## config.mk

```make
export PLATFORM = asap7
export DESIGN_NAME = axil_master_bridge
export DESIGN_NICKNAME = d
export VERILOG_FILES = /design/src/rtl/axil_pkg.sv /design/src/rtl/axil_master_bridge.sv
export SDC_FILE = /design/constraint.sdc
export NUM_CORES = 1
export LEC_CHECK = 0
export CAP_MARGIN = 40
export CORE_MARGIN = 1.2
export CORE_UTILIZATION = 60
export CORNER = WC
export DETAILED_ROUTE_END_ITERATION = 7
export DONT_BUFFER_PORTS = 1
export GPL_ROUTABILITY_DRIVEN = 0
export PLACE_DENSITY = 0.89
export SETUP_SLACK_MARGIN = 2.0
export SLEW_MARGIN = 10
export SYNTH_ARGS = -nofsm -noshare
export SYNTH_HDL_FRONTEND = slang
export SYNTH_SLANG_ARGS = --single-unit
```

## constraint.sdc

```tcl
# times in ps, capacitances in fF
create_clock -name ACLK -period 745 [get_ports ACLK]
set_input_delay 37.25 -clock ACLK [delete_from_list [all_inputs] [get_ports ACLK]]
set_output_delay 37.25 -clock ACLK [all_outputs]
set_load 10 [all_outputs]
```

## src/rtl/axil_pkg.sv

```systemverilog
// ---------------------------------------------------------------------------
// axil_pkg
// Shared definitions for the AXI4-Lite bridge and the UART slave it talks to:
//   - state_t        : bridge FSM states
//   - OKAY/SLVERR/DECERR : AXI response codes
//   - UART_REG_*     : register byte offsets of the UART slave
//   - in_wait_state  : true in the states where the B/R timeout runs
// ---------------------------------------------------------------------------
package axil_pkg;

  typedef enum logic [2:0] {
    IDLE    = 3'd0,
    WR_REQ  = 3'd1,
    WR_RESP = 3'd2,
    RD_REQ  = 3'd3,
    RD_RESP = 3'd4,
    RSP     = 3'd5,
    DRAIN   = 3'd6
  } state_t;

  localparam logic [1:0] OKAY   = 2'b00;
  localparam logic [1:0] SLVERR = 2'b10;
  localparam logic [1:0] DECERR = 2'b11;

  localparam logic [31:0] UART_REG_TXDATA  = 32'h0000_0000;
  localparam logic [31:0] UART_REG_RXDATA  = 32'h0000_0004;
  localparam logic [31:0] UART_REG_STATUS  = 32'h0000_0008;
  localparam logic [31:0] UART_REG_CTRL    = 32'h0000_000C;
  localparam logic [31:0] UART_REG_BAUDDIV = 32'h0000_0010;

  function automatic logic in_wait_state(input state_t s);
    return (s == WR_RESP) || (s == RD_RESP);
  endfunction

endpackage

```

## src/rtl/axil_master_bridge.sv

```systemverilog
// ---------------------------------------------------------------------------
// axil_master_bridge
// Turns single CPU-side commands into AXI4-Lite master transactions, one at a
// time, and returns one response per command. A B/R beat that does not arrive
// within TIMEOUT_CYCLES produces a SLVERR response flagged rsp_timeout; the
// late beat is then sunk in DRAIN before the next command is accepted.
//
// Ports
//   ACLK, ARESETN                 clock, asynchronous active-low reset
//   cmd_valid/ready, cmd_write,   command port (addr, write data, byte strobe)
//   cmd_addr, cmd_wdata, cmd_wstrb
//   rsp_valid/ready, rsp_rdata,   response port (read data, AXI resp code,
//   rsp_resp, rsp_timeout         timeout flag)
//   AW*, W*, B*, AR*, R*          AXI4-Lite master channels
// ---------------------------------------------------------------------------
module axil_master_bridge
  import axil_pkg::*;
#(
  parameter int TIMEOUT_CYCLES = 1024
) (
  input  logic        ACLK,
  input  logic        ARESETN,
  input  logic        cmd_valid,
  output logic        cmd_ready,
  input  logic        cmd_write,
  input  logic [31:0] cmd_addr,
  input  logic [31:0] cmd_wdata,
  input  logic [3:0]  cmd_wstrb,
  output logic        rsp_valid,
  input  logic        rsp_ready,
  output logic [31:0] rsp_rdata,
  output logic [1:0]  rsp_resp,
  output logic        rsp_timeout,
  output logic [31:0] AWADDR,
  output logic        AWVALID,
  input  logic        AWREADY,
  output logic [31:0] WDATA,
  output logic [3:0]  WSTRB,
  output logic        WVALID,
  input  logic        WREADY,
  input  logic [1:0]  BRESP,
  input  logic        BVALID,
  output logic        BREADY,
  output logic [31:0] ARADDR,
  output logic        ARVALID,
  input  logic        ARREADY,
  input  logic [31:0] RDATA,
  input  logic [1:0]  RRESP,
  input  logic        RVALID,
  output logic        RREADY
);

  localparam logic [15:0] WAIT_LAST = 16'(TIMEOUT_CYCLES - 1);

  state_t      state_reg;
  state_t      state_next;
  logic [31:0] addr_reg;
  logic [31:0] wdata_reg;
  logic [3:0]  wstrb_reg;
  logic        aw_done_reg;
  logic        w_done_reg;
  logic [15:0] wait_cnt_reg;
  logic        drain_reg;
  logic [31:0] rsp_rdata_reg;
  logic [1:0]  rsp_resp_reg;
  logic        rsp_timeout_reg;

  logic cmd_fire;
  logic aw_ok;
  logic w_ok;
  logic b_fire;
  logic r_fire;
  logic tmo_fire;
  logic drain_fire;

  assign cmd_fire   = cmd_valid && (state_reg == IDLE);
  // A channel counts as done if it handshook earlier or is handshaking now,
  // so AW and W may complete in either order or together.
  assign aw_ok      = aw_done_reg || AWREADY;
  assign w_ok       = w_done_reg  || WREADY;
  assign b_fire     = (state_reg == WR_RESP) && BVALID;
  assign r_fire     = (state_reg == RD_RESP) && RVALID;
  // The real beat has priority over an expiry on the same cycle.
  assign tmo_fire   = in_wait_state(state_reg) && !b_fire && !r_fire &&
                      (wait_cnt_reg == WAIT_LAST);
  assign drain_fire = (state_reg == DRAIN) && (BVALID || RVALID);

  // State register
  always_ff @(posedge ACLK or negedge ARESETN) begin
    if (!ARESETN) begin
      state_reg <= IDLE;
    end else begin
      state_reg <= state_next;
    end
  end

  // Next-state logic
  always_comb begin
    state_next = state_reg;
    case (state_reg)
      IDLE:    if (cmd_valid) state_next = cmd_write ? WR_REQ : RD_REQ;
      WR_REQ:  if (aw_ok && w_ok) state_next = WR_RESP;
      WR_RESP: if (b_fire || tmo_fire) state_next = RSP;
      RD_REQ:  if (ARREADY) state_next = RD_RESP;
      RD_RESP: if (r_fire || tmo_fire) state_next = RSP;
      RSP:     if (rsp_ready) state_next = drain_reg ? DRAIN : IDLE;
      DRAIN:   if (drain_fire) state_next = IDLE;
      default: state_next = IDLE;
    endcase
  end

  // Handshake outputs, decoded from state
  always_comb begin
    cmd_ready = 1'b0;
    AWVALID   = 1'b0;
    WVALID    = 1'b0;
    BREADY    = 1'b0;
    ARVALID   = 1'b0;
    RREADY    = 1'b0;
    rsp_valid = 1'b0;
    case (state_reg)
      IDLE:    cmd_ready = 1'b1;
      WR_REQ: begin
        AWVALID = !aw_done_reg;
        WVALID  = !w_done_reg;
      end
      WR_RESP: BREADY    = 1'b1;
      RD_REQ:  ARVALID   = 1'b1;
      RD_RESP: RREADY    = 1'b1;
      RSP:     rsp_valid = 1'b1;
      DRAIN: begin
        BREADY = 1'b1;
        RREADY = 1'b1;
      end
      default: ;
    endcase
  end

  // Command capture, handshake tracking, wait counter and response capture
  always_ff @(posedge ACLK or negedge ARESETN) begin
    if (!ARESETN) begin
      addr_reg        <= '0;
      wdata_reg       <= '0;
      wstrb_reg       <= '0;
      aw_done_reg     <= 1'b0;
      w_done_reg      <= 1'b0;
      wait_cnt_reg    <= '0;
      drain_reg       <= 1'b0;
      rsp_rdata_reg   <= '0;
      rsp_resp_reg    <= OKAY;
      rsp_timeout_reg <= 1'b0;
    end else begin
      if (cmd_fire) begin
        addr_reg  <= cmd_addr;
        wdata_reg <= cmd_wdata;
        wstrb_reg <= cmd_wstrb;
      end

      if (state_reg == WR_REQ) begin
        if (AWREADY) aw_done_reg <= 1'b1;
        if (WREADY)  w_done_reg  <= 1'b1;
      end else begin
        aw_done_reg <= 1'b0;
        w_done_reg  <= 1'b0;
      end

      // Held at zero outside the wait states, so it starts from 0 on entry.
      if (in_wait_state(state_reg)) begin
        wait_cnt_reg <= wait_cnt_reg + 16'd1;
      end else begin
        wait_cnt_reg <= '0;
      end

      if (b_fire) begin
        rsp_resp_reg    <= BRESP;
        rsp_rdata_reg   <= '0;
        rsp_timeout_reg <= 1'b0;
      end else if (r_fire) begin
        rsp_resp_reg    <= RRESP;
        rsp_rdata_reg   <= RDATA;
        rsp_timeout_reg <= 1'b0;
      end else if (tmo_fire) begin
        rsp_resp_reg    <= SLVERR;
        rsp_rdata_reg   <= '0;
        rsp_timeout_reg <= 1'b1;
        drain_reg       <= 1'b1;
      end

      if (drain_fire) drain_reg <= 1'b0;
    end
  end

  assign AWADDR      = addr_reg;
  assign ARADDR      = addr_reg;
  assign WDATA       = wdata_reg;
  assign WSTRB       = wstrb_reg;
  assign rsp_rdata   = rsp_rdata_reg;
  assign rsp_resp    = rsp_resp_reg;
  assign rsp_timeout = rsp_timeout_reg;

endmodule
```

==> out/metrics.cfg, run 1 <==
[power]
p_sw_frac=0.526
p_int_uw=515
p_leak_uw=1.32
power_frac_comb=0.609
p_seq_frac=0.240
p_sw_uw=572
peakVddDrop_uv=2830
power_density_nw_per_um2=8710
power.share.clock=0.151

[clock_network]
cts_root_buf=BUFx4
cts_tree=built
clock_sinks=125
clockBufferDepth=2
clk_pin_slew_worst_paths_ps=23
numCtsBuffers=17
cts_setup_buffers=0
cts_max_level=4
clock_latency_ps=122

[synthesis]
synth_commonest_cells=DFFASRHQNx1, INVx1, AND3x1
syn_avg_cell_area_um2=0.143
async_reset_ff_frac=1.00
yosysTopAreaCellShare=0.540
synth_cells=614
synthesis.area_um2=87.7
yosysTopAreaCell=DFFASRHQNx1
yosysWarnings=1
yosys_most_used_dff=DFFASRHQNx1
synth_area_leaders=DFFASRHQNx1, AND3x1, AO21x1, INVx1, BUFx2
yosysMostFrequentCell=DFFASRHQNx1
synthDistinctLibCells=32
synth-seq-area-share=0.540
ys_ff_latch=125

[grt]
grt_usage=0.129
grt_pass1_wl_mm=3.45
grt_pass1_vias=6473
grt_overflow=0
grt_max_degree=126

[placed_design]
place.port_buffers=0
dp_hpwl_mm=1.34
placed_area_um2=93.2
dp_slack_ps=219
dp.cells=792

[detailed_routing]
first_iter_violations=412
drt_wl_total_mm=3.02
ant_nets=0
viasPerCell=7.12
num_vias=8444
drc=0
dr_wl_m3_mm=1.53
drt-m2-wl_um=787
wl_m4_um=520
wire_per_inst_um=2.54
first_pass_iters=4

[setup_path]
ff2ff_path_depth=8
worstPathRequired_ps=834
start_kind=register
path_class=register to register
critical_path_arrival_ps=705
crit_fanout=69
cp-end-kind=register

[timing]
max_freq_mhz=1620
fin_skew_ps=7.81
timing.final.crit_share=0.826
hold_slack_ps=-7.27
finalSetupTns_ps=0
fin_crit_ps=616
finalHoldViolCount=3
setup_viol_count_final=0
slew_headroom=0.0879
rsz0062_at_grt=false
worst_pin_slew_ps=292
slew_viol_final=0
finalWorstSetupSlack_ps=129

[final_layout]
fin_cells=1186
drive_gt1_frac=0.438
nFillCells=401
antenna_cells=0
design_area_um2=125
fin_nets=1200
area_growth_syn_to_layout_pct=42.4

[run_status]
violations=negative hold slack
status=finished with violations

[floorplan]
dieWidth_um=14.5
dieArea_um2=210
core_um2=143
initial_core_util=0.613
io_pins=256
row_count=44
fp.dieH_um=14.5

[worst_hold_path]
hp-class=input pin to asynchronous set/reset pin

[job]
drv_cap=0

[cell type report]
cell class                 instances  area, um^2  area share
tie                              125        5.47      0.0438
multi-input combinational        303        30.0       0.240
sequential                       125        47.4       0.379
inverter                         113        4.94      0.0396
tap                               88        2.57      0.0205
clock buffer                      23        4.37      0.0350
timing repair buffer             401        29.6       0.237
clock inverter                     8       0.671     0.00537
[cell usage in the layout, fill, tap and decap left out, types with 4 or more instances in the layout]
cell type,count
NOR2x1,35
OR3x1,9
BUFx10,18
OAI21x1,5
NAND2x1,8
AND3x1,82
INVx1,113
AO22x1,24
AND2x2,10
OA21x2,7
AO21x1,73
BUFx8,5
OR2x2,5
BUFx2,396
OA211x2,4
AO22x2,9
XOR2x2,6
DFFASRHQNx1,125
AND4x1,7
INVx4,4
TIEHIx1,125
[cells by family (layout without fill, tap and decap cells)]
kind of cell,Yosys count,in the layout,synth area share
xor+xnor,7,7,0.0128
buf+inv,185,545,0.118
compound gates,128,128,0.153
flops,125,125,0.540
simple gates,168,168,0.175
other cells,1,125,0.000499
[worst max-delay path: stages (launching register included)]
cell and delay, ps:
DFFASRHQNx1 142, INVx1 92, AND4x1 73, BUFx5 93
OR3x1 57, AO22x1 34, BUFx2 29, BUFx2 25
BUFx2 24
[final timing paths]
kind                                                start                         to  slack [ps]
worst max register to register   state_reg[2]$_DFFE_PN0P_    rsp_resp[1]$_DFFE_PN0P_         129
min in group ACLK                               cmd_valid       WDATA[9]$_DFFE_PN0P_           4
worst min-delay path                              ARESETN       WSTRB[3]$_DFFE_PN0P_          -7
worst max-delay path             state_reg[2]$_DFFE_PN0P_    rsp_resp[1]$_DFFE_PN0P_         129
max in group asynchronous                         ARESETN   state_reg[0]$_DFFE_PN0P_         648
worst min register to register  wait_cnt_reg[4]$_DFF_PN0_  wait_cnt_reg[4]$_DFF_PN0_         105
[per-stage QoR]
stage	power, uW	utilization
6_report	1090	0.873
5_1_grt	1110	0.873
4_1_cts	1000	0.772
3_5_place_dp	785	0.652
3_3_place_gp	778	0.652
2_1_floorplan	764	-
[timing repair]
| action | CTS | global route |
|---|---|---|
| endpoints found under the setup margin | 0 | 0 |
| hold buffers | 165 | 198 |
| endpoints found under the hold margin | 231 | 86 |
[power by group through the flow]
stage	registers, uW	logic, uW	clock network [uW]
5_1_grt	262	674	169
3_3_place_gp	255	524	0
3_5_place_dp	256	528	0
4_1_cts	254	586	161
6_report	261	662	165
2_1_floorplan	248	516	0
[layer usage]
| metal | vias to the layer above | GRT usage | share of wire |
|---|---|---|---|
| M5 | 2 | 0.0479 | 0.059 |
| M7 | - | 0 | 0 |
| M4 | 189 | 0.0611 | 0.17 |
| M6 | 0 | 0 | 0 |
| M1 | 2773 | - | - |
| M3 | 1208 | 0.269 | 0.51 |
| M2 | 4272 | 0.257 | 0.26 |
Power figures use the tool's default switching activity.
==> run 2: changes to the inputs <==
--- a/config.mk
+++ b/config.mk
@@ -7,7 +7,7 @@
 export LEC_CHECK = 0
 export CAP_MARGIN = 40
 export CORE_MARGIN = 1.2
-export CORE_UTILIZATION = 60
+export CORE_UTILIZATION = 57
 export CORNER = WC
 export DETAILED_ROUTE_END_ITERATION = 7
 export DONT_BUFFER_PORTS = 1
==> constraint.sdc (replaced) <==
# times in ps, capacitances in fF
create_clock -name ACLK -period 497 [get_ports ACLK]
set_input_delay 24.85 -clock ACLK [delete_from_list [all_inputs] [get_ports ACLK]]
set_output_delay 24.85 -clock ACLK [all_outputs]
set_load 10 [all_outputs]
==> run 2 against run 1 <==
Net effect:
- the flow still finishes with violations (negative hold slack)
- total power rose by 49%
- sequential share of layout area decreased by 0.77 points
- maximum frequency is 27% higher
- utilization down 2.1 points
- non-clock buffer count is 17 higher
- worst setup slack worse by 120 ps
- critical path depth down 1
- cell count increased by 1.5%
- largest cell class unchanged
==> out/metrics.cfg, run 2 (same netlist as run 1, synthesis figures left out) <==
[run_status]
status=finished with violations
violations=negative hold slack

[power]
power_density_nw_per_um2=12700  ; +46%
p_int_uw=775  ; +50%
peakVddDrop_uv=3870  ; +37%
p_leak_uw=1.37  ; +3.2%
p_sw_frac=0.520  ; -0.00528
power.share.clock=0.156  ; +0.005
p_sw_uw=842  ; +47%
power_frac_comb=0.608  ; about the same
p_seq_frac=0.236  ; -0.004

[grt]
grt_overflow=0  ; unchanged
grt_pass1_wl_mm=3.37  ; -2.5%
grt_max_degree=126  ; unchanged
grt_usage=0.122  ; -0.00761
grt_pass1_vias=6506  ; +0.51%

[final_layout]
fin_nets=1217  ; +1.4%
layout_common_cells=BUFx2, DFFASRHQNx1, TIEHIx1
design_area_um2=128  ; +2.1%
area_growth_syn_to_layout_pct=45.3
mostFrequentLayoutCell=BUFx2
drive_gt1_frac=0.446  ; +0.00807
antenna_cells=0  ; unchanged

[clock_network]
clockBufferDepth=2  ; unchanged
cts_max_level=4  ; unchanged
clk_pin_slew_worst_paths_ps=21  ; -2 ps
cts_tree=built
clock_latency_ps=121  ; about the same
cts_root_buf=BUFx4
numCtsBuffers=17  ; unchanged
clock_sinks=125  ; unchanged
cts_setup_buffers=0  ; unchanged

[timing]
finalHoldViolCount=6  ; +3
finalSetupTns_ps=0  ; unchanged
fin_skew_ps=7.42  ; -0.392 ps
rsz0062_at_grt=false
max_freq_mhz=2060  ; +27%
worst_pin_slew_ps=194  ; -97.4 ps
setup_viol_count_final=0  ; unchanged
timing.final.crit_share=0.977  ; +0.150
hold_slack_ps=-49.5  ; -42.2 ps
fin_crit_ps=485  ; -130 ps
slew_viol_final=0  ; unchanged
slew_headroom=0.392  ; +0.304

[setup_path]
cp-end-kind=register
cpMaxStageDelayCell=DFFASRHQNx1
start_kind=register
critical_path_arrival_ps=573  ; -132 ps
crit_path_cell_trace=XOR2x2 -> AND2x4 -> AND4x1 -> OR3x1 -> AO22x1 -> BUFx2 -> BUFx2
cp_common_cell=BUFx2
worstPathRequired_ps=585  ; -250 ps
cp_slowest_stage_delay_ps=123  ; -19 ps
path_class=register to register
crit_fanout=16  ; -77%

[detailed_routing]
drt-m2-wl_um=773  ; -1.8%
wl_m4_um=558  ; +7.3%
viasPerCell=7.10  ; -0.34%
drc=0  ; unchanged
ant_nets=0  ; unchanged
drt_wl_total_mm=3.03  ; +0.43%
first_iter_violations=301  ; -27%
dr_wl_m3_mm=1.51  ; -1.7%
wire_per_inst_um=2.52  ; -1.1%
first_pass_iters=4  ; unchanged
num_vias=8543  ; +1.2%

[floorplan]
dieWidth_um=14.8  ; +2.2%
initial_core_util=0.587  ; -0.0268
fp.dieH_um=14.8  ; +2.2%
core_um2=150  ; +4.6%
io_pins=256  ; unchanged
dieArea_um2=219  ; +4.4%
row_count=45  ; +2.3%

[placed_design]
placed_area_um2=94.1  ; +0.95%
dp_hpwl_mm=1.40  ; +4.9%
place.port_buffers=0  ; unchanged

[job]
drv_cap=0  ; unchanged

[worst_hold_path]
hp-class=input pin to register

## run 2: cell count changes in the layout (fill, tap and decap cells not counted), sizes merged
cell  before  now
INV      121  116
BUF      424  445
## run 2: power groups by stage
stage	clock [uW]	combinational, uW	sequential [uW]
final	253	983	382
after global routing	262	1000	384
after global placement	0	798	375
after CTS	252	883	373
after detailed placement	0	809	376
after floorplan	0	773	371
## run 2: layer usage
| layer | global-route usage | share of wire | vias to the layer above |
|---|---|---|---|
| M4 | 0.0658 | 0.18 | 215 |
| M3 | 0.246 | 0.50 | 1206 |
| M1 | - | - | 2806 |
| M2 | 0.242 | 0.26 | 4316 |
| M7 | 0 | 0 | - |
| M5 | 0.0445 | 0.064 | 0 |
| M6 | 0 | 0 | 0 |
## run 2: area by class of cell
class                   count  area [um^2]
repair buffers            418         31.8
well taps                  90         2.62
clock inverters             3        0.233
tie cells                 125         5.47
inverters                 113         4.94
multi-input cells         303         30.1
flip-flops and latches    125         47.4
clock buffers              27         5.03
fillers                   486         22.1
## run 2: metrics by stage
stage	setup slack [ps]	total power [uW]	utilization	hold slack, ps	std cells
4_1_cts	27.0	1510	0.747	-78.7	1001
2_1_floorplan	38.0	1140	-	-3.40	738
5_1_grt	5.77	1650	0.852	-57.2	1204
3_5_place_dp	43.8	1180	0.629	0.306	803
6_report	11.6	1620	0.852	-49.5	1204
3_3_place_gp	53.6	1170	0.629	0.307	803
## run 2: what timing repair did
item                                   4_1_cts  5_1_grt
setup endpoints to repair                    0        3
endpoints found under the hold margin      232      130
hold buffers                               168      201
## run 2: critical path, delay by kind of cell (launching register included)
| family | cells | cell delay, ps |
|---|---|---|
| XOR/XNOR | 1 | 77 |
| AO/OA/AOI/OAI | 1 | 37 |
| flip-flops | 1 | 123 |
| buffers and inverters | 2 | 56 |
| AND/OR/NAND/NOR | 3 | 155 |
## run 2: worst paths after layout
kind,end,cells past startpoint,slack [ps],from
min in group asynchronous,WDATA[15]$_DFFE_PN0P_,6,22,ARESETN
max in group asynchronous,wait_cnt_reg[13]$_DFF_PN0_,8,293,ARESETN
min reg2reg,wait_cnt_reg[4]$_DFF_PN0_,2,105,wait_cnt_reg[4]$_DFF_PN0_
max,rsp_resp[1]$_DFFE_PN0P_,7,12,state_reg[1]$_DFFE_PN0P_
min,rsp_resp[0]$_DFFE_PN0P_,2,-49,BRESP[0]
max reg2reg,rsp_resp[1]$_DFFE_PN0P_,7,12,state_reg[1]$_DFFE_PN0P_
==> run 3: changes to the inputs <==
--- a/config.mk
+++ b/config.mk
@@ -6,8 +6,7 @@
 export NUM_CORES = 1
 export LEC_CHECK = 0
 export CAP_MARGIN = 40
-export CORE_MARGIN = 1.2
-export CORE_UTILIZATION = 57
+export CORE_UTILIZATION = 60
 export CORNER = WC
 export DETAILED_ROUTE_END_ITERATION = 7
 export DONT_BUFFER_PORTS = 1
==> constraint.sdc (replaced) <==
# times in ps, capacitances in fF
create_clock -name ACLK -period 590 [get_ports ACLK]
set_input_delay 29.5 -clock ACLK [delete_from_list [all_inputs] [get_ports ACLK]]
set_output_delay 29.5 -clock ACLK [all_outputs]
set_load 10 [all_outputs]
==> run 3 against run 2 <==
Net effect:
- the flow finishes with violations (max-slew violations)
- register-to-register slack improved by 13 ps
- total power decreased by 15%
- maximum frequency decreased by 14%
- first-iteration DRC count increased by 36%
- wire length down 3.0%
- cell count fell by 1.0%
- via count fell by 1.3%
- non-clock buffer count shrank 12
- worst hold slack gained 52 ps
- combinational power fell by 15%
==> out/metrics.cfg, run 3 (same netlist as run 1, synthesis figures left out) <==
[timing]
worst_pin_slew_ps=321  ; +127 ps
finalSetupTns_ps=0  ; unchanged
finalHoldViolCount=0  ; -6
slew_viol_final=10  ; +10
setup_viol_count_final=0  ; unchanged
fin_crit_ps=566  ; +80.3 ps
slew_headroom=-0.00413  ; -0.396
max_freq_mhz=1770  ; -14%
fin_skew_ps=10.5  ; +3.13 ps
timing.final.crit_share=0.959  ; -0.0178
rsz0062_at_grt=false

[run_status]
status=finished with violations
violations=max-slew violations

[floorplan]
core_um2=143  ; -4.4%
dieWidth_um=14.1  ; -4.8%
initial_core_util=0.613  ; +0.0268
fp.dieH_um=14.1  ; -4.8%
row_count=44  ; -2.2%
dieArea_um2=199  ; -9.4%
io_pins=256  ; unchanged

[detailed_routing]
num_vias=8435  ; -1.3%
drt_wl_total_mm=2.94  ; -3.0%
viasPerCell=7.08  ; -0.27%
first_iter_violations=410  ; +36%
first_pass_iters=4  ; unchanged
wire_per_inst_um=2.47  ; -2.1%
drc=0  ; unchanged
ant_nets=0  ; unchanged

[setup_path]
timing.rr.end=rsp_resp[0]$_DFFE_PN0P_
crit_fanout=33  ; +17
endpoint=rsp_resp[0]$_DFFE_PN0P_
start_kind=register
ff2ff_path_depth=7  ; unchanged
critPathLaunch=state_reg[1]$_DFFE_PN0P_
cp-end-kind=register
rrSetupSlack_ps=24  ; +13 ps
r2r-start=state_reg[1]$_DFFE_PN0P_
path_class=register to register
worstPathRequired_ps=702  ; +117 ps
critical_path_arrival_ps=677  ; +104 ps

[placed_design]
dp.cells=795  ; -1.0%
place.port_buffers=0  ; unchanged
dp_hpwl_mm=1.32  ; -6.2%

[final_layout]
nFillCells=432  ; -11%
drive_gt1_frac=0.441  ; -0.00502
area_growth_syn_to_layout_pct=43.1
seq_area_um2=47.4  ; unchanged
layout_common_cells=BUFx2, DFFASRHQNx1, TIEHIx1
mostFrequentLayoutCell=BUFx2
multiInputGateArea_um2=30.0  ; -0.34%
post-route-util=0.877  ; +0.0251
antenna_cells=0  ; unchanged
fin_nets=1205  ; -0.99%
fin_cells=1192  ; -1.0%

[clock_network]
clock_sinks=125  ; unchanged
cts_root_buf=BUFx4
clock_latency_ps=125  ; +4 ps
clockBufferDepth=2  ; unchanged
clk_pin_slew_worst_paths_ps=22  ; about the same
ctsHoldBuffers=168  ; unchanged
cts_max_level=4  ; unchanged
cts_setup_buffers=0  ; unchanged
numCtsBuffers=17  ; unchanged
cts_tree=built

[grt]
grt_max_degree=126  ; unchanged
grt_overflow=0  ; unchanged
grt_pass1_vias=6560  ; +0.83%
grt_pass1_wl_mm=3.41  ; +1.3%
grt_usage=0.136  ; +0.0141

[worst_hold_path]
hp-class=input pin to register

[power]
p_leak_uw=1.34  ; -2.1%
power_density_nw_per_um2=11000  ; -14%
peakVddDrop_uv=3650  ; -5.7%

[job]
drv_cap=0  ; unchanged

run 3: cell types whose count changed in the layout (fill, tap and decap cells not counted), sizes merged:
cell	before	now
INV	116	124
BUF	445	427
run 3: how the worst min path moves through the flow:
stage	start	cells after the start	end
floorplan	ARESETN	0	ARADDR[0]$_DFFE_PN0P_
global placement	ARESETN	0	WDATA[14]$_DFFE_PN0P_
detailed placement	ARESETN	0	WDATA[19]$_DFFE_PN0P_
CTS	cmd_wdata[21]	2	WDATA[21]$_DFFE_PN0P_
global route	RVALID	5	drain_reg$_DFFE_PN0P_
finish	RVALID	5	drain_reg$_DFFE_PN0P_
run 3: critical path: stages (launching register included):
cell         delay, ps
DFFASRHQNx1        151
XOR2x2              86
AND2x4              50
AND3x4              51
NOR2x2              60
AO222x2             86
BUFx2               32
BUFx2               29
run 3: stage by stage:
step	power [uW]	area [um^2]	setup WS (ps)	hold slack (ps)
floorplan	964	93.2	131	1.25
global placement	984	93.6	109	4.54
detailed placement	993	93.6	99.3	4.47
CTS	1270	111	64.8	-71.3
global route	1400	126	14.9	-0.881
finish	1380	126	24.3	2.48
run 3: area by class of cell:
type | instances | share of cell area
Inverter | 113 | 0.0394
Multi-Input combinational cell | 303 | 0.239
Clock buffer | 21 | 0.0329
Clock inverter | 11 | 0.00790
Timing Repair Buffer | 406 | 0.240
Sequential cell | 125 | 0.377
Tap cell | 88 | 0.0204
Tie cell | 125 | 0.0436
run 3: report_power, final:
group	switching (uW)	internal, uW	leakage (uW)
clock network	88.1	121	0.101
logic	591	248	0.967
registers	47.5	281	0.270
run 3: per-layer routing:
metal / GRT usage / up-vias / wire length (um)
M2: 0.264 / 4286 / 741
M5: 0.0486 / 0 / 187
M7: 0 / - / 0
M1: - / 2784 / -
M6: 0 / 0 / 0
M3: 0.286 / 1168 / 1480
M4: 0.0688 / 197 / 528
